**config.mk**
```make
export PLATFORM = asap7
export DESIGN_NAME = processor_selfcheck_monitor
export DESIGN_NICKNAME = d
export VERILOG_FILES = /design/src/rtl/selfcheck_pkg.sv /design/src/rtl/selfcheck_expect_table.sv /design/src/rtl/processor_selfcheck_monitor.sv
export SDC_FILE = /design/constraint.sdc
export NUM_CORES = 1
export LEC_CHECK = 0
export BUFFER_PORTS_ARGS = -buffer_cell BUFx4_ASAP7_75t_R
export CORE_MARGIN = 0.75
export CORE_UTILIZATION = 43
export CORNER = BC
export CTS_BUF_LIST = BUFx16f_ASAP7_75t_R
export DETAILED_ROUTE_END_ITERATION = 6
export SLEW_MARGIN = 0
export SYNTH_ARGS = -nofsm -noshare
export SYNTH_HDL_FRONTEND = slang
export SYNTH_SLANG_ARGS = --single-unit
export TNS_END_PERCENT = 1
```
**constraint.sdc**
```tcl
# times in ps, capacitances in fF
create_clock -name clock -period 780 [get_ports clock]
set_input_delay 0 -clock clock [delete_from_list [all_inputs] [get_ports clock]]
set_output_delay 0 -clock clock [all_outputs]
set_load 3 [all_outputs]
```
**src/rtl/selfcheck_pkg.sv**
```systemverilog
// Shared types and helpers for the processor self-check monitor.
package selfcheck_pkg;

    // Sequencer states: CPU held, CPU running, CPU frozen, then the
    // two-cycle read/compare walk over the expected-value table.
    typedef enum logic [2:0] {
        IDLE,
        RUN,
        FREEZE,
        READ,
        CMP,
        DONE
    } state_t;

    // Index width for a table of the given depth (at least one bit).
    function automatic int idx_width(input int depth);
        return (depth > 1) ? $clog2(depth) : 1;
    endfunction

endpackage

```
**src/rtl/selfcheck_expect_table.sv**
```systemverilog
// Expected-value table: NUM_CHECKS entries of {valid, register, value}.
// One write port, asynchronous read at rd_idx. Only the valid bits are
// reset; register/value storage keeps whatever was last written.
module selfcheck_expect_table
    import selfcheck_pkg::*;
#(
    parameter int DATA_W     = 32,
    parameter int REG_AW     = 5,
    parameter int NUM_CHECKS = 16,
    parameter int IDX_W      = 4
) (
    input  logic              clock,
    input  logic              reset,
    input  logic              wr_en,
    input  logic [IDX_W-1:0]  wr_idx,
    input  logic [REG_AW-1:0] wr_reg,
    input  logic [DATA_W-1:0] wr_val,
    input  logic              clr,
    input  logic [IDX_W-1:0]  rd_idx,
    output logic              rd_valid,
    output logic [REG_AW-1:0] rd_reg,
    output logic [DATA_W-1:0] rd_val
);

    logic [NUM_CHECKS-1:0] valid_q;
    logic [REG_AW-1:0]     reg_q [NUM_CHECKS];
    logic [DATA_W-1:0]     val_q [NUM_CHECKS];
    logic [31:0]           wr_idx_ext;
    logic                  wr_ok;

    // Out-of-range indices are dropped; a clear in the same cycle wins.
    assign wr_idx_ext = 32'(wr_idx);
    assign wr_ok      = wr_en && !clr && (wr_idx_ext < 32'(NUM_CHECKS));

    // Valid bits: cleared by reset or clear, set by a write.
    always_ff @(posedge clock or negedge reset) begin
        if (!reset) begin
            valid_q <= '0;
        end else if (clr) begin
            valid_q <= '0;
        end else if (wr_ok) begin
            valid_q[wr_idx] <= 1'b1;
        end
    end

    // Entry payload storage, no reset.
    always_ff @(posedge clock) begin
        if (wr_ok) begin
            reg_q[wr_idx] <= wr_reg;
            val_q[wr_idx] <= wr_val;
        end
    end

    assign rd_valid = valid_q[rd_idx];
    assign rd_reg   = reg_q[rd_idx];
    assign rd_val   = val_q[rd_idx];

endmodule

```
**src/rtl/processor_selfcheck_monitor.sv**
```systemverilog
// On-board register self-test sequencer. Holds the CPU in reset until
// start, lets it run CYCLE_LIMIT cycles, freezes it, then walks the
// expected-value table through the regfile debug port and reports
// pass/fail, error count and the first failing table index.
// Build option SELFCHECK_SNAPSHOT_EN: also latch the register number and
// the value read back at the first mismatch (fail_reg / fail_read);
// without it those ports are tied to zero.
module processor_selfcheck_monitor
    import selfcheck_pkg::*;
#(
    parameter int DATA_W      = 32,
    parameter int REG_AW      = 5,
    parameter int NUM_CHECKS  = 16,
    parameter int CYCLE_LIMIT = 400,
    parameter int CNT_W       = 16
) (
    input  logic                               clock,
    input  logic                               reset,
    input  logic                               start,
    input  logic                               exp_wr_en,
    input  logic [idx_width(NUM_CHECKS)-1:0]   exp_wr_idx,
    input  logic [REG_AW-1:0]                  exp_wr_reg,
    input  logic [DATA_W-1:0]                  exp_wr_val,
    input  logic                               exp_clr,
    output logic                               cpu_run,
    output logic                               cpu_freeze,
    output logic [REG_AW-1:0]                  dbg_rd_reg,
    input  logic [DATA_W-1:0]                  dbg_rd_data,
    output logic                               busy,
    output logic                               done,
    output logic                               pass,
    output logic [CNT_W-1:0]                   error_count,
    output logic [idx_width(NUM_CHECKS)-1:0]   fail_idx,
    output logic [REG_AW-1:0]                  fail_reg,
    output logic [DATA_W-1:0]                  fail_read
);

    localparam int IDX_W    = idx_width(NUM_CHECKS);
    // The run counter must reach CYCLE_LIMIT even when CNT_W is narrow.
    localparam int LIM_W    = (CYCLE_LIMIT > 0) ? $clog2(CYCLE_LIMIT + 1) : 1;
    localparam int CYC_W    = (CNT_W > LIM_W) ? CNT_W : LIM_W;
    localparam int RUN_LAST = (CYCLE_LIMIT > 0) ? CYCLE_LIMIT - 1 : 0;

    state_t            state, state_nxt;
    logic [CYC_W-1:0]  cyc_cnt;
    logic              rerun_q;
    logic [IDX_W-1:0]  idx;
    logic              tbl_valid;
    logic [REG_AW-1:0] tbl_reg;
    logic [DATA_W-1:0] tbl_val;
    logic              idle_or_done;
    logic              start_ok;
    logic              run_last;
    logic              idx_last;
    logic              mismatch;

    assign idle_or_done = (state == IDLE) || (state == DONE);
    assign start_ok     = start && idle_or_done;
    assign run_last     = (cyc_cnt == CYC_W'(RUN_LAST));
    assign idx_last     = (idx == IDX_W'(NUM_CHECKS - 1));
    assign mismatch     = (state == CMP) && tbl_valid && (dbg_rd_data != tbl_val);

    selfcheck_expect_table #(
        .DATA_W     (DATA_W),
        .REG_AW     (REG_AW),
        .NUM_CHECKS (NUM_CHECKS),
        .IDX_W      (IDX_W)
    ) u_table (
        .clock    (clock),
        .reset    (reset),
        .wr_en    (exp_wr_en && idle_or_done),
        .wr_idx   (exp_wr_idx),
        .wr_reg   (exp_wr_reg),
        .wr_val   (exp_wr_val),
        .clr      (exp_clr && idle_or_done),
        .rd_idx   (idx),
        .rd_valid (tbl_valid),
        .rd_reg   (tbl_reg),
        .rd_val   (tbl_val)
    );

    // State register.
    always_ff @(posedge clock or negedge reset) begin
        if (!reset) begin
            state <= IDLE;
        end else begin
            state <= state_nxt;
        end
    end

    // Next state and decoded outputs.
    always_comb begin
        state_nxt  = state;
        cpu_run    = 1'b0;
        cpu_freeze = 1'b0;
        busy       = 1'b0;
        done       = 1'b0;
        dbg_rd_reg = '0;
        unique case (state)
            IDLE: begin
                if (start) state_nxt = RUN;
            end
            RUN: begin
                // First RUN cycle after a restart from DONE keeps the CPU in reset.
                cpu_run = !rerun_q;
                busy    = 1'b1;
                if (!rerun_q && run_last) state_nxt = FREEZE;
            end
            FREEZE: begin
                cpu_run    = 1'b1;
                cpu_freeze = 1'b1;
                busy       = 1'b1;
                state_nxt  = READ;
            end
            READ: begin
                cpu_run    = 1'b1;
                cpu_freeze = 1'b1;
                busy       = 1'b1;
                dbg_rd_reg = tbl_reg;
                state_nxt  = CMP;
            end
            CMP: begin
                cpu_run    = 1'b1;
                cpu_freeze = 1'b1;
                busy       = 1'b1;
                state_nxt  = idx_last ? DONE : READ;
            end
            DONE: begin
                cpu_run    = 1'b1;
                cpu_freeze = 1'b1;
                done       = 1'b1;
                if (start) state_nxt = RUN;
            end
            default: state_nxt = IDLE;
        endcase
    end

    // Run-cycle counter and the one-cycle CPU re-reset flag on restart.
    always_ff @(posedge clock or negedge reset) begin
        if (!reset) begin
            cyc_cnt <= '0;
            rerun_q <= 1'b0;
        end else begin
            rerun_q <= (state == DONE) && start;
            if (start_ok) begin
                cyc_cnt <= '0;
            end else if ((state == RUN) && !rerun_q) begin
                cyc_cnt <= cyc_cnt + CYC_W'(1);
            end
        end
    end

    // Table index, saturating error counter and first-fail index latch.
    always_ff @(posedge clock or negedge reset) begin
        if (!reset) begin
            idx         <= '0;
            error_count <= '0;
            fail_idx    <= '0;
        end else if (start_ok || (state == FREEZE)) begin
            idx         <= '0;
            error_count <= '0;
            fail_idx    <= '0;
        end else if (state == CMP) begin
            if (mismatch) begin
                if (error_count != '1) error_count <= error_count + CNT_W'(1);
                if (error_count == '0) fail_idx <= idx;
            end
            if (!idx_last) idx <= idx + IDX_W'(1);
        end
    end

    assign pass = done && (error_count == '0);

`ifdef SELFCHECK_SNAPSHOT_EN
    logic [REG_AW-1:0] snap_reg_q;
    logic [DATA_W-1:0] snap_read_q;

    // Register number and read-back value captured with the first mismatch.
    always_ff @(posedge clock or negedge reset) begin
        if (!reset) begin
            snap_reg_q  <= '0;
            snap_read_q <= '0;
        end else if (start_ok || (state == FREEZE)) begin
            snap_reg_q  <= '0;
            snap_read_q <= '0;
        end else if (mismatch && (error_count == '0)) begin
            snap_reg_q  <= tbl_reg;
            snap_read_q <= dbg_rd_data;
        end
    end

    assign fail_reg  = snap_reg_q;
    assign fail_read = snap_read_q;
`else
    assign fail_reg  = '0;
    assign fail_read = '0;
`endif

endmodule
```
==> summary.md, run 1 <==
| Metric | Value |
|---|---|
| Final min period | 602 ps |
| Reg2reg end | fail_idx[1]$_DFFE_PN0P_ |
| Vias per std cell | 7.96 |
| Fin nets | 3803 |
| Clk sinks | 652 |
| Total vias in the final route | 32220 |
| Row cnt | 120 |
| Setup violations, final | 0 |
| Initial DRC count | 734 |
| Synthesis Warnings | 1 |
| Worst-Skew Late Latency | 66 ps |
| Leakage | 330 nW |
| Final antenna diode count | 0 |
| Worst Clk Skew | 8.49 ps |
| Layer carrying the most global-route usage | M2 |
| Port bufs | 107 |
| Area Growth Syn to Fin | 6.17% |
| Height of the die | 34.2 um |
| DRC viols | 0 |
| Origin of the critical flop-to-flop path | idx[0]$_DFFE_PN0P_ |
| Worst setup SP type | flip-flop |
| Worst Hold End | u_table.val_q[12][18]$_DFFE_PP_ |
| Post-synthesis async set-or-reset flop share | 9.20% |
| Yosys top cell by area | DFFHQNx1 |
| Clk buf depth | 3 |
| Maximum VDD drop | 3.56 mV |
| CP startpoint | idx[0]$_DFFE_PN0P_ |
| GR Layer Usage M4 | 1.95% |
| Final core utilization | 46.1% |
| CTS resizes | 0 |
| Critical path class | reg -> reg |
| Top_reg_cell synth | DFFHQNx1 |
| Post-DP HPWL | 6630 um |
| RD Place Congestion | 0.563 |
| Worst-Margin Slew | 258 ps |
| Post-Syn Instances | 3621 |
| CP required | 833 ps |
| FF/Latch Area | 195 um^2 |
| H-tree depth | 2 |
| R2R Setup Slk | 178 ps |
| Layout cell share with drive strength beyond 1 | 23.9% |
| Post-Route WL | 11400 um |
| Multi-input gate area | 226 um^2 |
| Hold Path Depth | 5 |
| Synth cell types | 45 |
| Fin crit share | 77.2% |
| DR WL/cell | 2.80 um |
| IO Pins | 145 |
| Post-synth top area share | 37.6% |
| Status | complete, no violations |
| Global route overflow | 0 |
| Most frequent cells after synthesis | AO21x1 (675), DFFHQNx1 (592), NOR2x1 (435) |
| Synthesized area | 459 um^2 |
| Core ar. | 0.00106 mm^2 |
| Die W | 34.2 um |
| Worst reg2reg path depth | 13 |
| Worst min-delay path startpoint | exp_wr_val[18] |
| Grt M2 use | 29.4% |
| Avg Cell Area, Syn | 0.127 um^2 |
| Clock transition at the registers of the reported paths | 19 ps |
| Post-CTS Hold Fix Bufs | 165 |
| Max-slew violation count | 0 |
| Vias in the first global route | 27833 |
| Peak Freq | 1.66 GHz |
| Post-route ant nets | 0 |
| Setup Buffers After CTS | 0 |
| CTS Buf Count | 36 |
| Pwr dens | 5020 mW/mm^2 |
| TritonCTS clock tree | done |
| #FFs+latches synth | 652 |
| Relative slew slack | 19.2% |
| RSZ-0062 raised after global routing | false |
| Setup tns final | 0 ps |
| M3 Track Usage GR | 22.8% |
| Post-synthesis sequential area ratio | 42.6% |
| CTS Root Cell | BUFx16f |
| Die area | 0.00117 mm^2 |
| Fill cells | 5435 |
| Top-count cell post-synth | AO21x1 |
| Crit. End Element | flip-flop |
| Fin. Hold Viols | 0 |
| Most area-consuming cells after synthesis | DFFHQNx1 (38%), AO21x1 (13%), NOR2x1 (8.3%), NAND2x1 (6.3%), OA211x2 (5.5%) |
| Pre-Repair DR Iteration Count | 4 |
| Starting Density | 43.4% |
| First-pass GRT wire length | 16600 um |
| Worst EP arrival | 655 ps |
| Worst hold path class | in -> reg |
| Max-cap viol count | 0 |
| Total Routing Usage GR | 11.5% |
| Largest net degree at the start of global routing | 143 |
| Crit Path Max Fanout | 80 |
-- per-stage QoR --
| step | power, mW | hold WS (ps) | cell area (um^2) | instances | worst slack, ps |
|---|---|---|---|---|---|
| after floorplan | 1.50 | -16.9 | 463 | 3716 | 429 |
| after global placement | 1.54 | 22.3 | 460 | 3821 | 208 |
| after detailed placement | 1.54 | 21.5 | 460 | 3821 | 204 |
| after CTS | 2.45 | 0.119 | 486 | 4048 | 204 |
| after global routing | 2.50 | 4.48 | 487 | 4050 | 180 |
| final | 2.45 | 4.76 | 487 | 4050 | 178 |
-- area by class of cell --
type | instances | area share [%]
Clock buffer | 39 | 2.57
Inverter | 257 | 2.32
Tie cell | 97 | 0.871
Multi-Input combinational cell | 2372 | 46.5
Clock inverter | 23 | 0.293
Tap cell | 301 | 1.80
Sequential cell | 652 | 40.1
Timing Repair Buffer | 309 | 5.54
-- kinds of logic (layout without fill, tap and decap cells) --
family | after synthesis | after routing | share of synthesized area, %
and+or+nand+nor | 1275 | 1275 | 24.8
AOI/OAI and AO/OA | 1065 | 1065 | 23.4
DFF | 652 | 652 | 42.6
buffers and inverters | 595 | 628 | 8.05
xor gates and xnor gates | 32 | 32 | 1.12
other | 2 | 97 | 0.0191
-- worst max-delay path: stages, from the launching register on --
cell	delay [ps]
DFFASRHQNx1	63
BUFx6f	22
BUFx16f	16
BUFx16f	43
NAND2x1	30
OA211x2	23
OR3x1	16
AND4x1	28
NOR3x1	16
OR5x1	35
OR5x1	32
OR4x1	78
NAND3x2	52
AOI211x1	24
-- state kept, by name, indices dropped and copies added (netlist names) --
signal / flops
cyc_cnt: 16
error_count: 16
fail_idx: 4
idx: 4
rerun_q: 1
state: 3
u_table.reg_q: 80
u_table.val_q: 512
u_table.valid_q: 16
-- metal layers --
metal	routed length, um	vias to the layer above
M4	973	186
M5	219	0
M7	0	-
M3	5380	1696
M2	4790	18107
M6	0	0
M1	-	12231
-- placed cells by master (no fill, tap or decap), types with 13 or more instances in the layout --
master       count
AO21x1         675
DFFHQNx1       592
NOR2x1         435
NAND2x1        329
INVx1          260
OA211x2        215
AND2x2         179
BUFx2          165
AND3x1         150
BUFx4          107
OR3x1           65
DFFASRHQNx1     60
TIEHIx1         60
BUFx16f         41
OAI21x1         39
TIELOx1         37
AOI21x1         34
OR4x1           33
OR2x2           29
BUFx3           29
AND4x1          27
AO33x2          25
OA21x2          21
XNOR2x2         20
OA33x2          15
AOI211x1        13
-- power by group --
part | switching (mW) | leakage [nW] | internal, mW
Clock | 0.463 | 13.6 | 0.467
Sequential | 0.0287 | 87.7 | 1.27
Combinational | 0.105 | 229 | 0.114
Total | 0.597 | 330 | 1.85
-- worst max-delay path by stage --
stage | endpoint | slack, ps | depth (start not counted)
6_report | fail_idx[1]$_DFFE_PN0P_ | 178 | 13
3_5_place_dp | error_count[6]$_DFFE_PN0P_ | 204 | 10
5_1_grt | error_count[9]$_DFFE_PN0P_ | 180 | 10
3_3_place_gp | error_count[11]$_DFFE_PN0P_ | 208 | 10
2_1_floorplan | error_count[10]$_DFFE_PN0P_ | 429 | 14
4_1_cts | error_count[2]$_DFFE_PN0P_ | 204 | 10
No activity file was read; power rests on OpenSTA's default activity.
==> run 2, diff against run 1 <==
Clock period 780 ps to 550 ps, I/O delays scaled along.
==> summary.md, run 2 (synthesis gave the netlist of run 1 again) <==
| Metric | Value |
|---|---|
| RSZ-0062 raised after global routing | false (unchanged) |
| RD Place Congestion | 0.561 (was 0.563) |
| DR WL/cell | 2.79 um (was 2.80 um) |
| Die W | 34.2 um (unchanged) |
| CTS Buf Count | 36 (unchanged) |
| Worst hold path class | in -> async (was in -> reg) |
| Starting Density | 43.4% (unchanged) |
| Placed Cells | 3846 (was 3821) |
| Power share of the combinational group | 8.9% (was 9.0%) |
| Leakage | 334 nW (was 330 nW) |
| R2R Setup Slk | 30 ps (was 178 ps) |
| H-tree depth | 2 (unchanged) |
| Die area | 0.00117 mm^2 (unchanged) |
| DRC viols | 0 (unchanged) |
| Origin of the critical flop-to-flop path | idx[0]$_DFFE_PN0P_ (unchanged) |
| DRT M2 WL | 4950 um (was 4790 um) |
| Switching portion of total power | 24.7% (was 24.4%) |
| Post-DP HPWL | 6770 um (was 6630 um) |
| Worst-Margin Slew | 272 ps (was 258 ps) |
| Fin. Hold Viols | 2 (was 0) |
| Row cnt | 120 (unchanged) |
| Post-Route WL | 11400 um (about the same) |
| Post-Layout Cell Count | 4073 (was 4050) |
| Fin nets | 3825 (was 3803) |
| Final antenna diode count | 0 (unchanged) |
| Maximum VDD drop | 5.13 mV (was 3.56 mV) |
| Fin crit share | 94.5% (was 77.2%) |
| Layout cell share with drive strength beyond 1 | 24.4% (was 23.9%) |
| Top sig layer | M5 (unchanged) |
| Worst Clk Skew | 10.5 ps (was 8.49 ps) |
| Hold Worst Slack | -2.28 ps (was 4.76 ps) |
| CTS Root Cell | BUFx16f (unchanged) |
| IO Pins | 145 (unchanged) |
| Worst setup SP type | flip-flop (unchanged) |
| Critical path class | reg -> reg (unchanged) |
| Sw power | 870 uW (was 597 uW) |
| Status | finished, violations left (was complete, no violations) |
| Worst reg2reg path depth | 12 (was 13) |
| Worst EP arrival | 567 ps (was 655 ps) |
| Clk sinks | 652 (unchanged) |
| DR WL M4 | 908 um (was 973 um) |
| Vias in the first global route | 27589 (was 27833) |
| Commonest non-fill, non-tap cell in the layout | AO21x1 (unchanged) |
| Pre-CTS WS | 86.2 ps (was 204 ps) |
| Height of the die | 34.2 um (unchanged) |
| Biggest register | u_table.val_q (unchanged) |
| Flop pwr share | 52.1% (was 53.0%) |
| Setup tns final | 0 ps (unchanged) |
| Int Pwr | 2.66 mW (was 1.85 mW) |
| Slowest stage cell, crit path | DFFASRHQNx1 (was OR4x1) |
| Total vias in the final route | 32353 (was 32220) |
| Post-route ant nets | 0 (unchanged) |
| Clk pwr share | 39.0% (was 38.0%) |
| Largest regs | u_table.val_q x512, u_table.reg_q x80 (unchanged) |
| Clock transition at the registers of the reported paths | 16 ps (was 19 ps) |
| Port bufs | 107 (unchanged) |
| Vias per std cell | 7.94 (was 7.96) |
| Global route overflow | 0 (unchanged) |
| Core ar. | 0.00106 mm^2 (unchanged) |
| Max-slew violation count | 0 (unchanged) |
| Max-cap viol count | 0 (unchanged) |
| Setup violations, final | 0 (unchanged) |
| Total Routing Usage GR | 11.4% (was 11.5%) |
| Crit path largest cell delay | 61 ps (was 78 ps) |
| Area Growth Syn to Fin | 6.93% (was 6.17%) |
| CTS resizes | 0 (unchanged) |
| Initial DRC count | 634 (was 734) |
| Crit Path Max Fanout | 98 (was 80) |
| TritonCTS clock tree | done (unchanged) |
| Relative slew slack | 14.9% (was 19.2%) |
| Pwr dens | 7190 mW/mm^2 (was 5020 mW/mm^2) |
| First-pass GRT wire length | 16600 um (about the same) |
| Critical path's top delay family | simple AND/OR/NAND/NOR gates (unchanged) |
| Reg2reg end | error_count[11]$_DFFE_PN0P_ (was fail_idx[1]$_DFFE_PN0P_) |
| Pre-Repair DR Iteration Count | 4 (unchanged) |
| CP Buf/Inv Count | 2 (was 3) |
| Critical path's most frequent cell | OR4x1 |
| Largest register FFs | 512 (unchanged) |
| Setup Buffers After CTS | 0 (unchanged) |
| CP required | 597 ps (was 833 ps) |
| Worst-Skew Late Latency | 68 ps (was 66 ps) |
| Crit. End Element | flip-flop (unchanged) |
| Fin worst setup slack | 30.2 ps (was 178 ps) |
| DR WL M3 | 5340 um (was 5380 um) |
| Peak Freq | 1.92 GHz (was 1.66 GHz) |
| Largest net degree at the start of global routing | 106 (was 143) |
| Most frequent cells in the layout | AO21x1 (675), DFFHQNx1 (592), NOR2x1 (435) (unchanged) |
| Failing checks | negative hold slack |
| Clk buf depth | 3 (unchanged) |
| CP Cell Sequence | BUFx6f, AND2x2, AO21x1, AO22x1, OR4x1, AND4x1, OR2x2, OR5x1, OR4x1, BUFx3, NAND2x2, OA211x2 (was BUFx6f, BUFx16f, BUFx16f, NAND2x1, OA211x2, OR3x1, AND4x1, NOR3x1, OR5x1, OR5x1, OR4x1, NAND3x2, AOI211x1) |
| Final min period | 520 ps (was 602 ps) |
run 2: metrics by stage:
stage               cell area [um^2]  utilization [%]  power (mW)
CTS                              491             46.4        3.54
global placement                 464             43.9        2.19
floorplan                        463                -        2.13
global route                     491             46.4        3.59
finish                           491             46.4        3.53
detailed placement               464             43.9        2.19
run 2: repair_timing:
| action | in CTS | in global routing |
|---|---|---|
| endpoints found under the setup margin | 0 | 0 |
| hold buffers | 164 | 0 |
| hold endpoints to repair | 701 | 0 |
run 2: worst reg2reg max path, stage by stage, from the launching register on:
cell	delay, ps
DFFASRHQNx1	61
BUFx6f	33
AND2x2	131
AO21x1	16
AO22x1	23
OR4x1	28
AND4x1	18
OR2x2	20
OR5x1	35
OR4x1	44
BUFx3	46
NAND2x2	25
OA211x2	23
run 2: how the worst max path moves through the flow:
stage / from / endpoint / cells past startpoint
after floorplan: idx[1]$_DFFE_PN0P_ / error_count[10]$_DFFE_PN0P_ / 14
after global placement: idx[0]$_DFFE_PN0P_ / error_count[11]$_DFFE_PN0P_ / 12
after detailed placement: idx[0]$_DFFE_PN0P_ / error_count[13]$_DFFE_PN0P_ / 12
after CTS: idx[0]$_DFFE_PN0P_ / error_count[11]$_DFFE_PN0P_ / 11
after global routing: idx[0]$_DFFE_PN0P_ / error_count[11]$_DFFE_PN0P_ / 12
final: idx[0]$_DFFE_PN0P_ / error_count[11]$_DFFE_PN0P_ / 12
run 2: metal layers:
metal,GRT usage [%],up-vias
M7,0,-
M6,0,0
M5,1.35,0
M4,1.78,172
M3,22.6,1651
M2,29.9,18255
M1,-,12275
run 2: area by class of cell:
cell class | count | area, um^2
Fill cell | 5455 | 566
Multi-Input combinational cell | 2372 | 226
Sequential cell | 652 | 195
Timing Repair Buffer | 331 | 29.5
Clock buffer | 41 | 13.2
Inverter | 257 | 11.3
Tap cell | 301 | 8.78
Tie cell | 97 | 4.24
Clock inverter | 22 | 1.81
run 2: power by group through the flow:
stage / Sequential (mW) / Clock, mW / Combinational [mW]
finish: 1.84 / 1.38 / 0.313
global route: 1.84 / 1.43 / 0.327
floorplan: 1.89 / 0 / 0.237
CTS: 1.84 / 1.38 / 0.312
detailed placement: 1.90 / 0 / 0.290
global placement: 1.90 / 0 / 0.288
==> run 3, diff against run 2 <==
Settings changed: CORE_UTILIZATION 43 to 50, PLACE_DENSITY set to 0.72.
==> summary.md, run 3 (synthesis gave the netlist of run 1 again) <==
| Metric | Value |
|---|---|
| Biggest register | u_table.val_q (unchanged) |
| DRC viols | 0 (unchanged) |
| Pre-Repair DR Iteration Count | 4 (unchanged) |
| Vias in the first global route | 27907 (was 27589) |
| RSZ-0062 raised after global routing | false (unchanged) |
| RD Place Congestion | 0.563 (was 0.561) |
| Post-Route WL | 10600 um (was 11400 um) |
| IO Pins | 145 (unchanged) |
| Fin nets | 3808 (was 3825) |
| Max-slew violation count | 31 (was 0) |
| Area Growth Syn to Fin | 6.24% (was 6.93%) |
| Int Pwr | 2.60 mW (was 2.66 mW) |
| Worst Clk Skew | 7.86 ps (was 10.5 ps) |
| Fin. Hold Viols | 0 (was 2) |
| Crit path largest cell delay | 92 ps (was 61 ps) |
| Largest regs | u_table.val_q x512, u_table.reg_q x80 (unchanged) |
| Flop pwr share | 53.5% (was 52.1%) |
| Largest net degree at the start of global routing | 154 (was 106) |
| CTS Buf Count | 34 (was 36) |
| Sw power | 836 uW (was 870 uW) |
| H-tree depth | 2 (unchanged) |
| Clock transition at the registers of the reported paths | 15 ps (was 16 ps) |
| Crit Path Max Fanout | 153 (was 98) |
| CTS Root Cell | BUFx16f (unchanged) |
| Port bufs | 107 (unchanged) |
| Hold Path Depth | 4 |
| Critical path class | reg -> reg (unchanged) |
| Worst hold path class | in -> reg (was in -> async) |
| Setup Buffers After CTS | 0 (unchanged) |
| Initial DRC count | 806 (was 634) |
| Total vias in the final route | 32216 (was 32353) |
| Setup violations, final | 17 (was 0) |
| DR WL/cell | 2.64 um (was 2.79 um) |
| Fin crit share | 106% (was 94.5%) |
| Slowest stage cell, crit path | OA211x2 (was DFFASRHQNx1) |
| Max-cap viol count | 0 (unchanged) |
| Pwr dens | 7060 mW/mm^2 (was 7190 mW/mm^2) |
| Post-route ant nets | 0 (unchanged) |
| DR WL M3 | 5120 um (was 5340 um) |
| Post-Layout Cell Count | 4032 (was 4073) |
| Switching portion of total power | 24.3% (was 24.7%) |
| Clk buf depth | 3 (unchanged) |
| Final antenna diode count | 0 (unchanged) |
| Worst-Margin Slew | 362 ps (was 272 ps) |
| Die W | 31.8 um (was 34.2 um) |
| Crit. End Element | flip-flop (unchanged) |
| Die area | 0.00101 mm^2 (was 0.00117 mm^2) |
| Power share of the combinational group | 9.0% (was 8.9%) |
| Clk pwr share | 37.6% (was 39.0%) |
| Worst EP arrival | 641 ps (was 567 ps) |
| Worst reg2reg path depth | 11 (was 12) |
| DRT M2 WL | 4090 um (was 4950 um) |
| Row cnt | 111 (was 120) |
| Most frequent cells in the layout | AO21x1 (675), DFFHQNx1 (592), NOR2x1 (435) (unchanged) |
| CP required | 606 ps (was 597 ps) |
| First-pass GRT wire length | 15900 um (was 16600 um) |
| Fin worst setup slack | -35.6 ps (was 30.2 ps) |
| Vias per std cell | 7.99 (was 7.94) |
| Worst-Skew Late Latency | 64 ps (was 68 ps) |
| Status | finished, violations left (unchanged) |
| Final min period | 586 ps (was 520 ps) |
| DR WL M4 | 1260 um (was 908 um) |
| Failing checks | max-slew violations, negative setup slack (was negative hold slack) |
| Placed Cells | 3815 (was 3846) |
| Height of the die | 31.8 um (was 34.2 um) |
| Clk sinks | 652 (unchanged) |
| Leakage | 333 nW (was 334 nW) |
| Peak Freq | 1.71 GHz (was 1.92 GHz) |
| Layout cell share with drive strength beyond 1 | 24.0% (was 24.4%) |
| Worst setup SP type | flip-flop (unchanged) |
| Largest register FFs | 512 (unchanged) |
| Global route overflow | 0 (unchanged) |
| Commonest non-fill, non-tap cell in the layout | AO21x1 (unchanged) |
| TritonCTS clock tree | done (unchanged) |
| CP Cell Sequence | BUFx24, OA211x2, OR3x1, AND3x1, OA21x2, OR5x1, OR5x1, OR4x1, BUFx6f, AO21x1, OA211x2 (was BUFx6f, AND2x2, AO21x1, AO22x1, OR4x1, AND4x1, OR2x2, OR5x1, OR4x1, BUFx3, NAND2x2, OA211x2) |
| Post-DP HPWL | 6320 um (was 6770 um) |
| Relative slew slack | -13.0% (was 14.9%) |
| Core ar. | 906 um^2 (was 0.00106 mm^2) |
| Hold Worst Slack | 6.63 ps (was -2.28 ps) |
| Starting Density | 50.6% (was 43.4%) |
| Total Routing Usage GR | 12.4% (was 11.4%) |
| Maximum VDD drop | 3.36 mV (was 5.13 mV) |
==> run 3: cell count changes in the layout (fill, tap and decap cells not counted), sizes merged <==
| cell | delta |
|---|---|
| BUF | -18 |
| INV | +1 |
| CKINVDC | -1 |
==> run 3: timing repair <==
item	CTS	global route
hold buffers	157	0
resized for setup	0	0
hold endpoints to repair	701	0
==> run 3: final cells by class <==
type                            count  area (um^2)
Tap cell                          278         8.11
Fill cell                        4719          419
Clock buffer                       38         12.2
Tie cell                           97         4.24
Timing Repair Buffer              316         28.4
Inverter                          257         11.3
Clock inverter                     22         1.34
Sequential cell                   652          195
Multi-Input combinational cell   2372          226
==> run 3: worst paths after layout <==
| check | start | endpoint | slack (ps) |
|---|---|---|---|
| max | idx[0]$_DFFE_PN0P_ | error_count[11]$_DFFE_PN0P_ | -36 |
| min | exp_wr_idx[1] | u_table.valid_q[11]$_DFFE_PN0P_ | 7 |
| max reg2reg | idx[0]$_DFFE_PN0P_ | error_count[11]$_DFFE_PN0P_ | -36 |
| min reg2reg | u_table.valid_q[1]$_DFFE_PN0P_ | u_table.valid_q[1]$_DFFE_PN0P_ | 40 |
| max in group asynchronous | reset | error_count[2]$_DFFE_PN0P_ | 505 |
| min in group asynchronous | reset | state[1]$_DFFE_PN0P_ | 7 |
==> run 3: power groups by stage <==
stage	Combinational, mW	Clock, mW	Sequential [mW]
6_report	0.309	1.29	1.84
5_1_grt	0.322	1.34	1.84
4_1_cts	0.307	1.29	1.84
3_5_place_dp	0.285	0	1.90
3_3_place_gp	0.284	0	1.90
2_1_floorplan	0.237	0	1.89
==> run 3: per-layer routing <==
metal / GRT usage, % / share of wire [%]
M7: 0 / 0
M2: 31.0 / 38
M4: 2.91 / 12
M3: 25.2 / 48
M6: 0 / 0.028
M5: 1.47 / 1.5
==> run 3: critical path, delay by kind of cell, from the launching register on <==
family / cells / cell delay, ps
simple gates: 5 / 172
buf+inv: 2 / 73
flops: 1 / 62
compound gates: 4 / 156
==> run 3: through the flow <==
step,utilization (%),setup TNS [ps],area (um^2),total power [mW],worst slack (ps)
finish,53.8,-416,487,3.44,-35.6
global route,53.8,0,487,3.50,20.4
CTS,53.8,0,487,3.44,54.5
detailed placement,51.0,0,462,2.18,61.6
global placement,51.0,0,462,2.18,58.9
floorplan,-,0,463,2.13,199
